[src/rtl/apb_ram_wait.sv]
// apb_ram_wait -- parametrised APB3 slave scratch RAM with programmable
// access-phase wait states and byte-address decode.
//
// Optional feature macro: APB_RAM_PSTRB_EN
//   defined   : pstrb port present, byte-lane write enables, and a read
//               with any strobe set returns an error.
//   undefined : no pstrb port, every write updates the full word.
//
// Ports:
//   pclk     in   clock, rising edge
//   presetn  in   asynchronous active-low reset
//   psel     in   slave select
//   penable  in   access-phase strobe
//   pwrite   in   1 = write, 0 = read
//   paddr    in   [ADDR_WIDTH]   byte address
//   pwdata   in   [DATA_WIDTH]   write data
//   pstrb    in   [DATA_WIDTH/8] byte-lane strobes (APB_RAM_PSTRB_EN only)
//   prdata   out  [DATA_WIDTH]   read data, valid while pready=1
//   pready   out  registered transfer completion
//   pslverr  out  error response, valid while pready=1
module apb_ram_wait #(
  parameter int unsigned DATA_WIDTH  = 32,
  parameter int unsigned ADDR_WIDTH  = 32,
  parameter int unsigned DEPTH       = 32,
  parameter int unsigned WAIT_STATES = 0
) (
  input  logic                    pclk,
  input  logic                    presetn,
  input  logic                    psel,
  input  logic                    penable,
  input  logic                    pwrite,
  input  logic [ADDR_WIDTH-1:0]   paddr,
  input  logic [DATA_WIDTH-1:0]   pwdata,
`ifdef APB_RAM_PSTRB_EN
  input  logic [DATA_WIDTH/8-1:0] pstrb,
`endif
  output logic [DATA_WIDTH-1:0]   prdata,
  output logic                    pready,
  output logic                    pslverr
);

  localparam int unsigned NBYTES = DATA_WIDTH / 8;
  localparam int unsigned BL     = $clog2(NBYTES);
  localparam int unsigned IDX_W  = $clog2(DEPTH);
  localparam logic [ADDR_WIDTH-1:0] ALIGN_MASK = ADDR_WIDTH'(NBYTES - 1);

  typedef enum logic [1:0] {
    S_IDLE = 2'd0,
    S_WAIT = 2'd1,
    S_RESP = 2'd2
  } state_e;

  state_e                state_q;
  logic [3:0]            cnt_q;
  logic [DATA_WIDTH-1:0] prdata_q;
  logic                  pready_q;
  logic                  pslverr_q;
  logic [DATA_WIDTH-1:0] mem_q [DEPTH];

  logic [IDX_W-1:0]      idx;
  logic                  acc_err;
  logic                  do_access;
  logic [DATA_WIDTH-1:0] mem_wdata;

  // Memory spans exactly 2^(BL+IDX_W) bytes, so any address bit at or above
  // that position means out of range (no aliasing onto low words).
  always_comb begin
    idx     = paddr[BL +: IDX_W];
    acc_err = (|(paddr & ALIGN_MASK)) || (|(paddr >> (BL + IDX_W)));
`ifdef APB_RAM_PSTRB_EN
    if (!pwrite && (|pstrb)) acc_err = 1'b1;
`endif
  end

`ifdef APB_RAM_PSTRB_EN
  always_comb begin
    mem_wdata = mem_q[idx];
    for (int unsigned b = 0; b < NBYTES; b++) begin
      if (pstrb[b]) mem_wdata[8*b +: 8] = pwdata[8*b +: 8];
    end
  end
`else
  always_comb begin
    mem_wdata = pwdata;
  end
`endif

  // Must match the FSM edges below that move into S_RESP.
  always_comb begin
    do_access = 1'b0;
    if (state_q == S_IDLE && psel && !penable && WAIT_STATES == 0)
      do_access = 1'b1;
    if (state_q == S_WAIT && psel && penable && cnt_q == 4'd1)
      do_access = 1'b1;
  end

  always_ff @(posedge pclk or negedge presetn) begin
    if (!presetn) begin
      state_q   <= S_IDLE;
      cnt_q     <= '0;
      prdata_q  <= '0;
      pready_q  <= 1'b0;
      pslverr_q <= 1'b0;
      for (int unsigned i = 0; i < DEPTH; i++) mem_q[i] <= '0;
    end else begin
      case (state_q)
        S_IDLE: begin
          pready_q  <= 1'b0;
          pslverr_q <= 1'b0;
          if (psel && !penable) begin
            if (WAIT_STATES == 0) begin
              state_q  <= S_RESP;
              pready_q <= 1'b1;
            end else begin
              cnt_q   <= 4'(WAIT_STATES);
              state_q <= S_WAIT;
            end
          end
        end
        S_WAIT: begin
          if (psel && penable) begin
            if (cnt_q == 4'd1) begin
              state_q  <= S_RESP;
              pready_q <= 1'b1;
            end else begin
              cnt_q <= cnt_q - 4'd1;
            end
          end else begin
            state_q <= S_IDLE;
          end
        end
        S_RESP: begin
          pready_q  <= 1'b0;
          pslverr_q <= 1'b0;
          state_q   <= S_IDLE;
        end
        default: begin
          pready_q  <= 1'b0;
          pslverr_q <= 1'b0;
          state_q   <= S_IDLE;
        end
      endcase

      // Placed after the case so the access result overrides its pslverr clear.
      if (do_access) begin
        if (acc_err) begin
          prdata_q  <= '0;
          pslverr_q <= 1'b1;
        end else begin
          pslverr_q <= 1'b0;
          if (pwrite) mem_q[idx] <= mem_wdata;
          else        prdata_q   <= mem_q[idx];
        end
      end
    end
  end

  assign prdata  = prdata_q;
  assign pready  = pready_q;
  assign pslverr = pslverr_q;

endmodule

[config.mk]
export PLATFORM = ihp-sg13g2
export DESIGN_NAME = apb_ram_wait
export DESIGN_NICKNAME = d
export VERILOG_FILES = /design/src/rtl/apb_ram_wait.sv
export SDC_FILE = /design/constraint.sdc
export NUM_CORES = 1
export LEC_CHECK = 0
export BUFFER_PORTS_ARGS = -buffer_cell sg13g2_buf_2
export CORE_MARGIN = 25
export CORE_UTILIZATION = 49
export CTS_CLUSTER_DIAMETER = 60
export DETAILED_ROUTE_END_ITERATION = 6
export HOLD_SLACK_MARGIN = 0.03
export PLACE_DENSITY = 0.76
export SETUP_SLACK_MARGIN = 0.1
export SYNTH_ARGS = -nofsm -noshare
export SYNTH_HDL_FRONTEND = slang
export SYNTH_SLANG_ARGS = --single-unit
[constraint.sdc]
create_clock -name pclk -period 2.1 [get_ports pclk]
set_input_delay 0.525 -clock pclk [delete_from_list [all_inputs] [get_ports pclk]]
set_output_delay 0.525 -clock pclk [all_outputs]
set_load 0.005 [all_outputs]
==> results of run 1 <==
metrics by stage:
| step | setup TNS (ns) | utilization [%] | worst slack, ns | power, W |
|---|---|---|---|---|
| after floorplan | 0 | - | 0.3885 | 0.02825 |
| after detailed placement | -0.6549 | 51.80 | -0.05753 | 0.02905 |
| after global placement | -0.2650 | 51.80 | -0.06496 | 0.02902 |
| after CTS | 0 | 56.77 | 0.4353 | 0.04966 |
| final | 0 | 56.77 | 0.3475 | 0.04977 |
| after global routing | 0 | 56.77 | 0.3310 | 0.05053 |
path summary, 6_finish.rpt:
path / start / endpoint / slack, ns / depth (start not counted)
min in group asynchronous: presetn / prdata[14]$_DFFE_PN0P_ / 0.57 / 2
max in group asynchronous: presetn / prdata[8]$_DFFE_PN0P_ / 0.93 / 5
worst max-delay path: paddr[2] / prdata[16]$_DFFE_PN0P_ / 0.35 / 10
worst min register to register: prdata[11]$_DFFE_PN0P_ / prdata[11]$_DFFE_PN0P_ / 0.29 / 2
worst min-delay path: prdata[11]$_DFFE_PN0P_ / prdata[11]$_DFFE_PN0P_ / 0.29 / 2
worst max register to register: state_q[1]$_DFFE_PN0P_ / mem_q[242]$_DFFE_PN0P_ / 0.55 / 9
layout by cell type (no fill, tap or decap), types with 3 or more instances in the layout:
cell | netlist | final
buf_8 | 69 | 143
buf_4 | 79 | 124
dfrbpq_1 | 1059 | 1059
inv_2 | 0 | 5
nor4_2 | 10 | 10
nor3_1 | 3 | 3
nand3_1 | 468 | 468
buf_1 | 135 | 496
nor2_1 | 4 | 4
o21ai_1 | 64 | 64
nand2_1 | 73 | 73
mux2_1 | 1536 | 1536
buf_16 | 55 | 212
nor4_1 | 33 | 33
nand2_2 | 4 | 4
inv_1 | 6 | 20
buf_2 | 115 | 265
nor2b_1 | 7 | 7
nand4_1 | 129 | 129
cell type report:
| class | instances | area, um^2 |
|---|---|---|
| Fill cell | 8907 | 82440 |
| Sequential cell | 1059 | 51880 |
| Multi-Input combinational cell | 2337 | 35440 |
| Timing Repair Buffer | 1031 | 11440 |
| Clock buffer | 209 | 9350 |
| Clock inverter | 21 | 134.3 |
| Inverter | 6 | 32.66 |
flip-flops by register name (all words and copies together) (netlist names):
register,count
pready,1
state_q,1
mem_q,1024
pslverr,1
prdata,32
routing by layer:
metal   up-vias  global-route usage (%)
Metal1    16385                       -
Metal2    16503                   24.96
Metal3      844                   19.31
Metal4       10                  0.2398
Metal5        -                 0.01557
cells by family after synthesis:
family | Yosys count | share of synthesized area [%]
compound gates | 66 | 0.6364
flops | 1059 | 54.82
buf+inv | 459 | 7.740
simple gates | 735 | 7.360
mux | 1536 | 29.45
worst max-delay path: stages:
cell	delay, ns
buf_2	0.23
buf_8	0.17
buf_4	0.13
buf_2	0.12
mux2_1	0.17
nand3_1	0.05
nand4_1	0.14
nor4_1	0.25
buf_1	0.16
o21ai_1	0.06
power groups by stage:
stage                     registers, W  logic (W)  clock network (W)
after CTS                       0.0273    0.00152             0.0208
after detailed placement        0.0275    0.00151                  0
after global routing            0.0273    0.00163             0.0216
after global placement          0.0275    0.00148                  0
final                           0.0273    0.00154             0.0209
after floorplan                 0.0276   0.000693                  0
==> results.py, run 1 <==
metrics = {
    "timing": {
        "fin_crit_ns": 1.752,
        "slew_viol_final": 0,
        "period_share_pct": 83.45,
        "rsz0062_at_grt": "false",
        "finalSetupViolCount": 0,
        "max_slew_margin_pct": 86.08,
        "finalClockSkew_ns": 0.01719,
        "tightest_slew_ns": 0.3490,
        "holdWs_ns": 0.2888,
        "timing.fmax_mhz": 570.6,
        "drv_fanout": 1,
        "hold_viol": 0,
    },
    "grt": {
        "antenna_found_initial": 0,
        "grt_max_degree": 17,
        "grt-ovfl-total": 0,
        "grt_pass1_wl_um": 300100,
        "track_usage_pct": 11.01,
        "grt_pass1_vias": 35756,
    },
    "route": {
        "dr.pass1.iters": 5,
        "vias": 33742,
        "ant_nets": 0,
        "metal2_length_um": 100800,
        "metal4WireLength_um": 5809,
        "wl_um": 207600,
        "wl_metal3_um": 100900,
        "wire_per_inst_um": 44.52,
        "drtIter0Drc": 1959,
        "via_per_inst": 7.236,
        "drc": 0,
        "top_layer_used": "Metal5",
    },
    "worst_setup_path": {
        "required_ns": 2.39,
        "path_class": "in -> reg",
        "start_kind": "input port",
        "endpoint_kind": "flip-flop",
        "cp_max_fo": 8,
        "crit_arrival_ns": 2.04,
    },
    "yosys": {
        "yosysTopAreaCell": "dfrbpq_1",
        "synth.most_common_cell": "mux2_1",
        "yosysWarnings": 1,
        "ys_types": 22,
        "synthTopCellsByArea": "dfrbpq_1, mux2_1, nand3_1, buf_16, buf_8",
        "ys_top_cells_by_count": "mux2_1, dfrbpq_1, nand3_1",
        "synth.top_cell.area_share_pct": 54.82,
        "synthCells": 3855,
        "syn_nets": 3924,
        "yosys_most_used_dff": "dfrbpq_1",
        "syn_area_um2": 94640,
        "avgSynthCellArea_um2": 24.55,
        "seq_area_frac_synth_pct": 54.82,
        "synth_seq_cells": 1059,
    },
    "die": {
        "row_count": 115,
        "coreArea_um2": 190700,
        "start_util_pct": 49.63,
        "die_height_um": 489.5,
        "die_x_um": 489.5,
        "taps": 0,
        "design.die.area_um2": 239600,
        "ios": 103,
    },
    "clock_tree": {
        "post-cts-setup-buffers": 0,
        "postCtsHoldBufs": 0,
        "cts-buffers-inserted": 189,
        "htreeDepth": 5,
        "cts_tree": "built",
        "clock-sinks": 1059,
        "clk_path_buf_depth": 4,
        "clock-root-buffer": "buf_16",
        "cts_resized": 0,
        "clkTransAtPathRegs_ns": 0.02,
        "clk_latency_ns": 0.42,
    },
    "finish": {
        "design_area_um2": 108300,
        "drive_gt1_share_pct": 16.43,
        "final_cells": 4663,
        "diodes": 0,
        "nets": 4693,
        "area_delta_synth_final_pct": 14.41,
    },
    "place": {
        "postPlaceCellArea_um2": 98790,
        "port_buffers": 102,
        "dpl.hpwl_um": 152800,
        "gp_congestion": 0.4959,
        "place_inst": 4433,
    },
    "job": {
        "maxCapViolCount": 0,
    },
    "power_and_ir_drop": {
        "p_int_w": 0.04217,
        "seqPwrFrac_pct": 54.9,
        "p_sw_share_pct": 15.25,
        "power.switching_w": 0.007592,
        "p_leak_nw": 6147,
        "ir_drop_mv": 7.229,
        "power_frac_clock_pct": 42.0,
        "p_comb_share_pct": 3.1,
        "p_per_area_nw_per_um2": 459.7,
    },
    "run_status": {
        "status": "complete, but fails checks",
        "violations": "max-fanout violations",
    },
    "hold_path": {
        "hold_path_class": "reg -> reg",
    },
}
Power figures use the tool's default switching activity.
==> run 2, diff against run 1 <==
PLACE_DENSITY = 0.79   (was 0.76)
clock period = 1.55 ns   (was 2.1 ns; I/O delays follow)
==> run 2 against run 1 <==
Compared with the run above: the flow finishes with violations (max-fanout violations, negative setup slack); setup slack worse by 0.78 ns; critical path depth up 1; worst hold slack got worse by 0.082 ns; critical path type unchanged; highest routed layer unchanged.
==> results.py, run 2 (synthesis results as in run 1) <==
metrics = {
    "finish": {
        "multi_input_area_um2": 35480,
        "num-fill-cells": 8069,
        "nets": 4852,
        "largest-register": "mem_q",
        "final_core_util_pct": 60.92,
        "diodes": 0,
        "largest_register_ffs": 1024,
        "area_delta_synth_final_pct": 22.77,
        "layout_common_cells": "mux2_1, dfrbpq_1, nand3_1",
        "layout_commonest_cell": "mux2_1",
        "drive_gt1_share_pct": 20.34,
        "regArea_um2": 51880,
    },
    "timing": {
        "slew_viol_final": 0,
        "fin_ws_ns": -0.4357,
        "rsz0062_at_grt": "true",
        "finalClockSkew_ns": 0.01416,
        "tightest_slew_ns": 0.5100,
        "holdWs_ns": 0.2067,
        "timing.fmax_mhz": 503.6,
        "fin_setup_tns_ns": -298.42,
        "hold_viol": 0,
        "drv_fanout": 1,
        "fin_crit_ns": 1.986,
        "finalSetupViolCount": 1056,
        "max_slew_margin_pct": 79.66,
        "period_share_pct": 128.1,
    },
    "die": {
        "design.die.area_um2": 239600,
        "row_count": 115,
        "coreArea_um2": 190700,
        "ios": 103,
        "start_util_pct": 49.63,
        "die_x_um": 489.5,
        "taps": 0,
        "die_height_um": 489.5,
    },
    "hold_path": {
        "hold_path_class": "in -> reg",
    },
    "grt": {
        "grt_max_degree": 17,
        "antenna_found_initial": 0,
        "track_usage_pct": 11.74,
        "grt_pass1_wl_um": 320400,
        "grt_pass1_vias": 37095,
        "grt-ovfl-total": 0,
    },
    "route": {
        "drc": 0,
        "vias": 36568,
        "dr.pass1.iters": 5,
        "drtIter0Drc": 2816,
        "ant_nets": 0,
        "via_per_inst": 7.604,
        "wire_per_inst_um": 48.06,
        "wl_um": 231100,
    },
    "place": {
        "preCtsSetupSlack_ns": -0.7023,
        "gp_congestion": 0.5120,
        "port_buffers": 102,
        "dpl.hpwl_um": 156100,
    },
    "power_and_ir_drop": {
        "p_leak_nw": 5916,
        "ir_drop_mv": 30.33,
        "power_w": 0.06704,
        "p_per_area_nw_per_um2": 576.9,
    },
    "worst_setup_path": {
        "start_kind": "input port",
        "crit_arrival_ns": 2.26,
        "required_ns": 1.83,
        "path_class": "in -> reg",
        "cp_max_fo": 8,
        "endpoint_kind": "flip-flop",
    },
    "run_status": {
        "violations": "max-fanout violations, negative setup slack",
        "status": "complete, but fails checks",
    },
    "clock_tree": {
        "clock-root-buffer": "buf_16",
        "postCtsHoldBufs": 0,
        "cts-buffers-inserted": 186,
        "clkTransAtPathRegs_ns": 0.03,
        "clk_latency_ns": 0.41,
        "htreeDepth": 5,
        "clock-sinks": 1059,
        "cts_tree": "built",
        "clk_path_buf_depth": 4,
    },
    "job": {
        "maxCapViolCount": 0,
    },
}
[run 2: cell count changes in the layout (fill, tap and decap cells not counted), sizes merged]
cell and delta:
buf +153, inv -7
[run 2: repair_timing]
action / CTS / global route
resized for setup: 199 / 105
setup buffers: 30 / 20
pin swaps: 6 / 4
setup endpoints to repair: 1056 / 1056
gates cloned: 0 / 0
[run 2: worst paths after layout]
path,to,slack (ns),cells after the start,startpoint
max in group asynchronous,mem_q[854]$_DFFE_PN0P_,0.51,6,presetn
hold reg to reg,prdata[21]$_DFFE_PN0P_,0.29,2,prdata[21]$_DFFE_PN0P_
hold / removal,mem_q[909]$_DFFE_PN0P_,0.21,2,pwdata[13]
setup / recovery,mem_q[110]$_DFFE_PN0P_,-0.44,11,paddr[28]
setup reg to reg,mem_q[110]$_DFFE_PN0P_,-0.15,10,state_q[1]$_DFFE_PN0P_
min in group asynchronous,mem_q[17]$_DFFE_PN0P_,0.45,3,presetn
[run 2: where the power goes]
group	internal, W	switching (W)
Clock	0.0186	0.00898
Sequential	0.0370	0.00000175
Combinational	0.00100	0.00142
[run 2: metrics by stage]
stage | area, um^2 | cells
floorplan | 94940 | 3855
global placement | 102700 | 4537
detailed placement | 102800 | 4545
CTS | 114700 | 4789
global route | 116200 | 4809
finish | 116200 | 4809
[run 2: cell type report]
| cell class | instances | share of cell area (%) |
|---|---|---|
| clock buffer | 200 | 7.733 |
| multi-input combinational | 2337 | 30.54 |
| clock inverter | 14 | 0.07496 |
| sequential | 1059 | 44.65 |
| timing repair buffer | 1193 | 16.97 |
| inverter | 6 | 0.02811 |
[run 2: metal layers]
layer | wire, um | GRT usage, %
Metal2 | 115900 | 28.82
Metal3 | 97770 | 18.28
Metal4 | 16940 | 0.9366
Metal5 | 497 | 0.001416
[run 2: worst max-delay path, cell delays in order]
cell	delay, ns
buf_2	0.06
nor4_2	0.15
nand4_1	0.46
buf_4	0.22
nor4_2	0.19
buf_8	0.15
nand3_1	0.18
buf_2	0.14
buf_8	0.09
buf_16	0.08
mux2_1	0.16
==> run 3, diff against run 2 <==
ABC_AREA = 1   (was unset)
CORE_UTILIZATION = 50   (was 49)
PLACE_DENSITY = 0.71   (was 0.79)
==> run 3 against run 2 <==
Compared with the run above: the run still ends with max-fanout violations, negative setup slack unresolved; first-iteration DRC count up 42%; final area up 7.1%; combinational power up 11%; critical path type unchanged; power up 3.5%; worst hold slack worse by 0.036 ns; area after synthesis up 8.4%; via count up 40%; utilization up 0.25 points; synthesized cell count up 72%.
==> results.py, run 3 <==
metrics = {
    "place": {
        "port_buffers": 102,
        "preCtsSetupSlack_ns": -0.7540,
        "dpl.hpwl_um": 199100,
        "postPlaceCellArea_um2": 112100,
        "gp_congestion": 0.5359,
    },
    "route": {
        "via_per_inst": 6.534,
        "ant_nets": 0,
        "dr.pass1.iters": 5,
        "wl_um": 266500,
        "vias": 51267,
        "wire_per_inst_um": 33.97,
        "drtIter0Drc": 4006,
        "drc": 0,
    },
    "finish": {
        "layout_commonest_cell": "nand2_1",
        "largest_register_ffs": 1024,
        "nets": 7857,
        "drive_gt1_share_pct": 16.08,
        "multi_input_area_um2": 39470,
        "regArea_um2": 51880,
        "area_delta_synth_final_pct": 21.23,
        "diodes": 0,
        "num-fill-cells": 10112,
        "layout_common_cells": "nand2_1, dfrbpq_1, nand3_1",
        "largest-register": "mem_q",
        "design_area_um2": 124400,
    },
    "timing": {
        "slew_viol_final": 0,
        "tightest_slew_ns": 0.2952,
        "fin_ws_ns": -0.01243,
        "finalSetupViolCount": 1,
        "rsz0062_at_grt": "true",
        "max_slew_margin_pct": 88.23,
        "drv_fanout": 1,
        "hold_viol": 0,
        "holdWs_ns": 0.1708,
        "finalClockSkew_ns": 0.01816,
        "period_share_pct": 100.8,
        "timing.fmax_mhz": 640.0,
        "fin_crit_ns": 1.562,
    },
    "worst_setup_path": {
        "crit_chain": "buf_2 > inv_1 > buf_1 > nor2_1 > buf_8 > buf_2 > buf_8 > nand4_1 > buf_1 > buf_1 > buf_4 > nand2_1 > nand2_1",
        "path_class": "in -> reg",
        "cpMostUsedCell": "buf_1",
        "cp_max_fo": 7,
        "start_kind": "input port",
        "r2r-start": "state_q[1]$_DFFE_PN0P_",
        "r2r-end": "mem_q[629]$_DFFE_PN0P_",
        "endpoint_kind": "flip-flop",
        "path_buf_inv": 9,
        "cp_slowest_stage_delay_ns": 0.20,
        "rr_worst_depth": 10,
        "crit_arrival_ns": 1.86,
        "slowest_stage": "nor2_1",
        "required_ns": 1.85,
        "r2r_slack_ns": 0.10,
        "crit_family": "buffers and inverters",
    },
    "grt": {
        "grt-ovfl-total": 0,
        "grt_max_degree": 17,
        "grt_pass1_vias": 49986,
        "antenna_found_initial": 2,
        "grt_pass1_wl_um": 389700,
        "track_usage_pct": 13.27,
    },
    "yosys": {
        "synth.most_common_cell": "nand2_1",
        "syn_nets": 6694,
        "syn_area_um2": 102600,
        "seq_area_frac_synth_pct": 50.55,
        "yosysTopAreaCell": "dfrbpq_1",
        "avgSynthCellArea_um2": 15.49,
        "synth.top_cell.area_share_pct": 50.55,
        "ys_top_cells_by_count": "nand2_1, dfrbpq_1, nand3_1",
        "yosysWarnings": 1,
        "ys_types": 22,
        "synthTopCellsByArea": "dfrbpq_1, nand2_1, nand3_1, buf_16, nor2b_1",
        "synthCells": 6625,
        "yosys_most_used_dff": "dfrbpq_1",
        "synth_seq_cells": 1059,
    },
    "power_and_ir_drop": {
        "power_w": 0.06939,
        "ir_drop_mv": 25.15,
        "p_leak_nw": 5985,
        "p_per_area_nw_per_um2": 557.7,
    },
    "die": {
        "start_util_pct": 50.46,
        "design.die.area_um2": 253100,
        "die_height_um": 503.1,
        "ios": 103,
        "taps": 0,
        "row_count": 119,
        "die_x_um": 503.1,
        "coreArea_um2": 203400,
    },
    "clock_tree": {
        "htreeDepth": 5,
        "cts_tree": "built",
        "clk_latency_ns": 0.43,
        "cts-buffers-inserted": 193,
        "clock-sinks": 1059,
        "clkTransAtPathRegs_ns": 0.02,
        "clock-root-buffer": "buf_16",
        "clk_path_buf_depth": 4,
    },
    "hold_path": {
        "hold_path_class": "in -> reg",
        "min_to": "state_q[1]$_DFFE_PN0P_",
        "hold_depth": 3,
        "hp-start": "penable",
    },
    "run_status": {
        "violations": "max-fanout violations, negative setup slack",
        "status": "complete, but fails checks",
    },
    "job": {
        "maxCapViolCount": 0,
    },
}
[run 3: worst reg2reg max path, stage delays in order, from the launching register on]
cell and delay [ns]:
dfrbpq_2 0.18, nor3_2 0.11, buf_8 0.11, buf_2 0.13, buf_4 0.14, nand4_1 0.12
buf_2 0.13, buf_1 0.09, buf_2 0.18, nand2_1 0.08, nand2_1 0.06
[run 3: routing by layer]
metal / share of wire (%) / track usage, % / vias to the layer above / routed length (um)
Metal5: 0.21 / 0 / - / 560
Metal4: 6.9 / 0.7830 / 51 / 18390
Metal3: 46 / 21.90 / 2295 / 121600
Metal2: 47 / 31.28 / 24277 / 125900
Metal1: - / - / 24644 / -
[run 3: worst max-delay path by stage]
stage                      startpoint  depth (start not counted)                 endpoint
2_1_floorplan               paddr[21]                         13  mem_q[1000]$_DFFE_PN0P_
3_3_place_gp                 paddr[2]                         11    mem_q[71]$_DFFE_PN0P_
3_5_place_dp                 paddr[2]                         18   prdata[12]$_DFFE_PN0P_
4_1_cts                      paddr[2]                         18   prdata[12]$_DFFE_PN0P_
5_1_grt        state_q[1]$_DFFE_PN0P_                         10   mem_q[626]$_DFFE_PN0P_
6_report                     paddr[2]                         13   mem_q[855]$_DFFE_PN0P_
[run 3: cells by family (layout without fill, tap and decap cells)]
kind of cell,Yosys count,count (layout),synth area share [%]
AOI/OAI and AO/OA,480,480,4.520
buffers and inverters,680,1901,11.03
DFF,1059,1059,50.55
and+or+nand+nor,4406,4406,33.90
[run 3: where the power goes]
part / switching [W] / internal (W) / total [W]
clock network: 0.00943 / 0.0203 / 0.0297
logic: 0.00172 / 0.000964 / 0.00268
registers: 0.00000101 / 0.0370 / 0.0370
[run 3: final cells by class]
class,instances,area share [%]
clock inverters,35,0.1852
multi-input cells,4886,31.72
repair buffers,1637,18.49
inverters,11,0.06270
clock buffers,218,7.842
flip-flops and latches,1059,41.70
[run 3: per-stage QoR]
stage               setup TNS [ns]  std cells  utilization [%]
detailed placement         -303.29       7542            55.09
finish                    -0.01243       7846            61.18
floorplan                        0       6625                -
global route                     0       7846            61.18
CTS                              0       7809            60.09
global placement           -276.15       7533            55.06
[run 3: repair_timing]
action / in CTS / in global routing
gates cloned: 0 / 0
setup buffers: 14 / 38
endpoints found under the setup margin: 655 / 903
hold buffers: 0 / 0
resized for setup: 16 / 183
pin swaps: 15 / 154
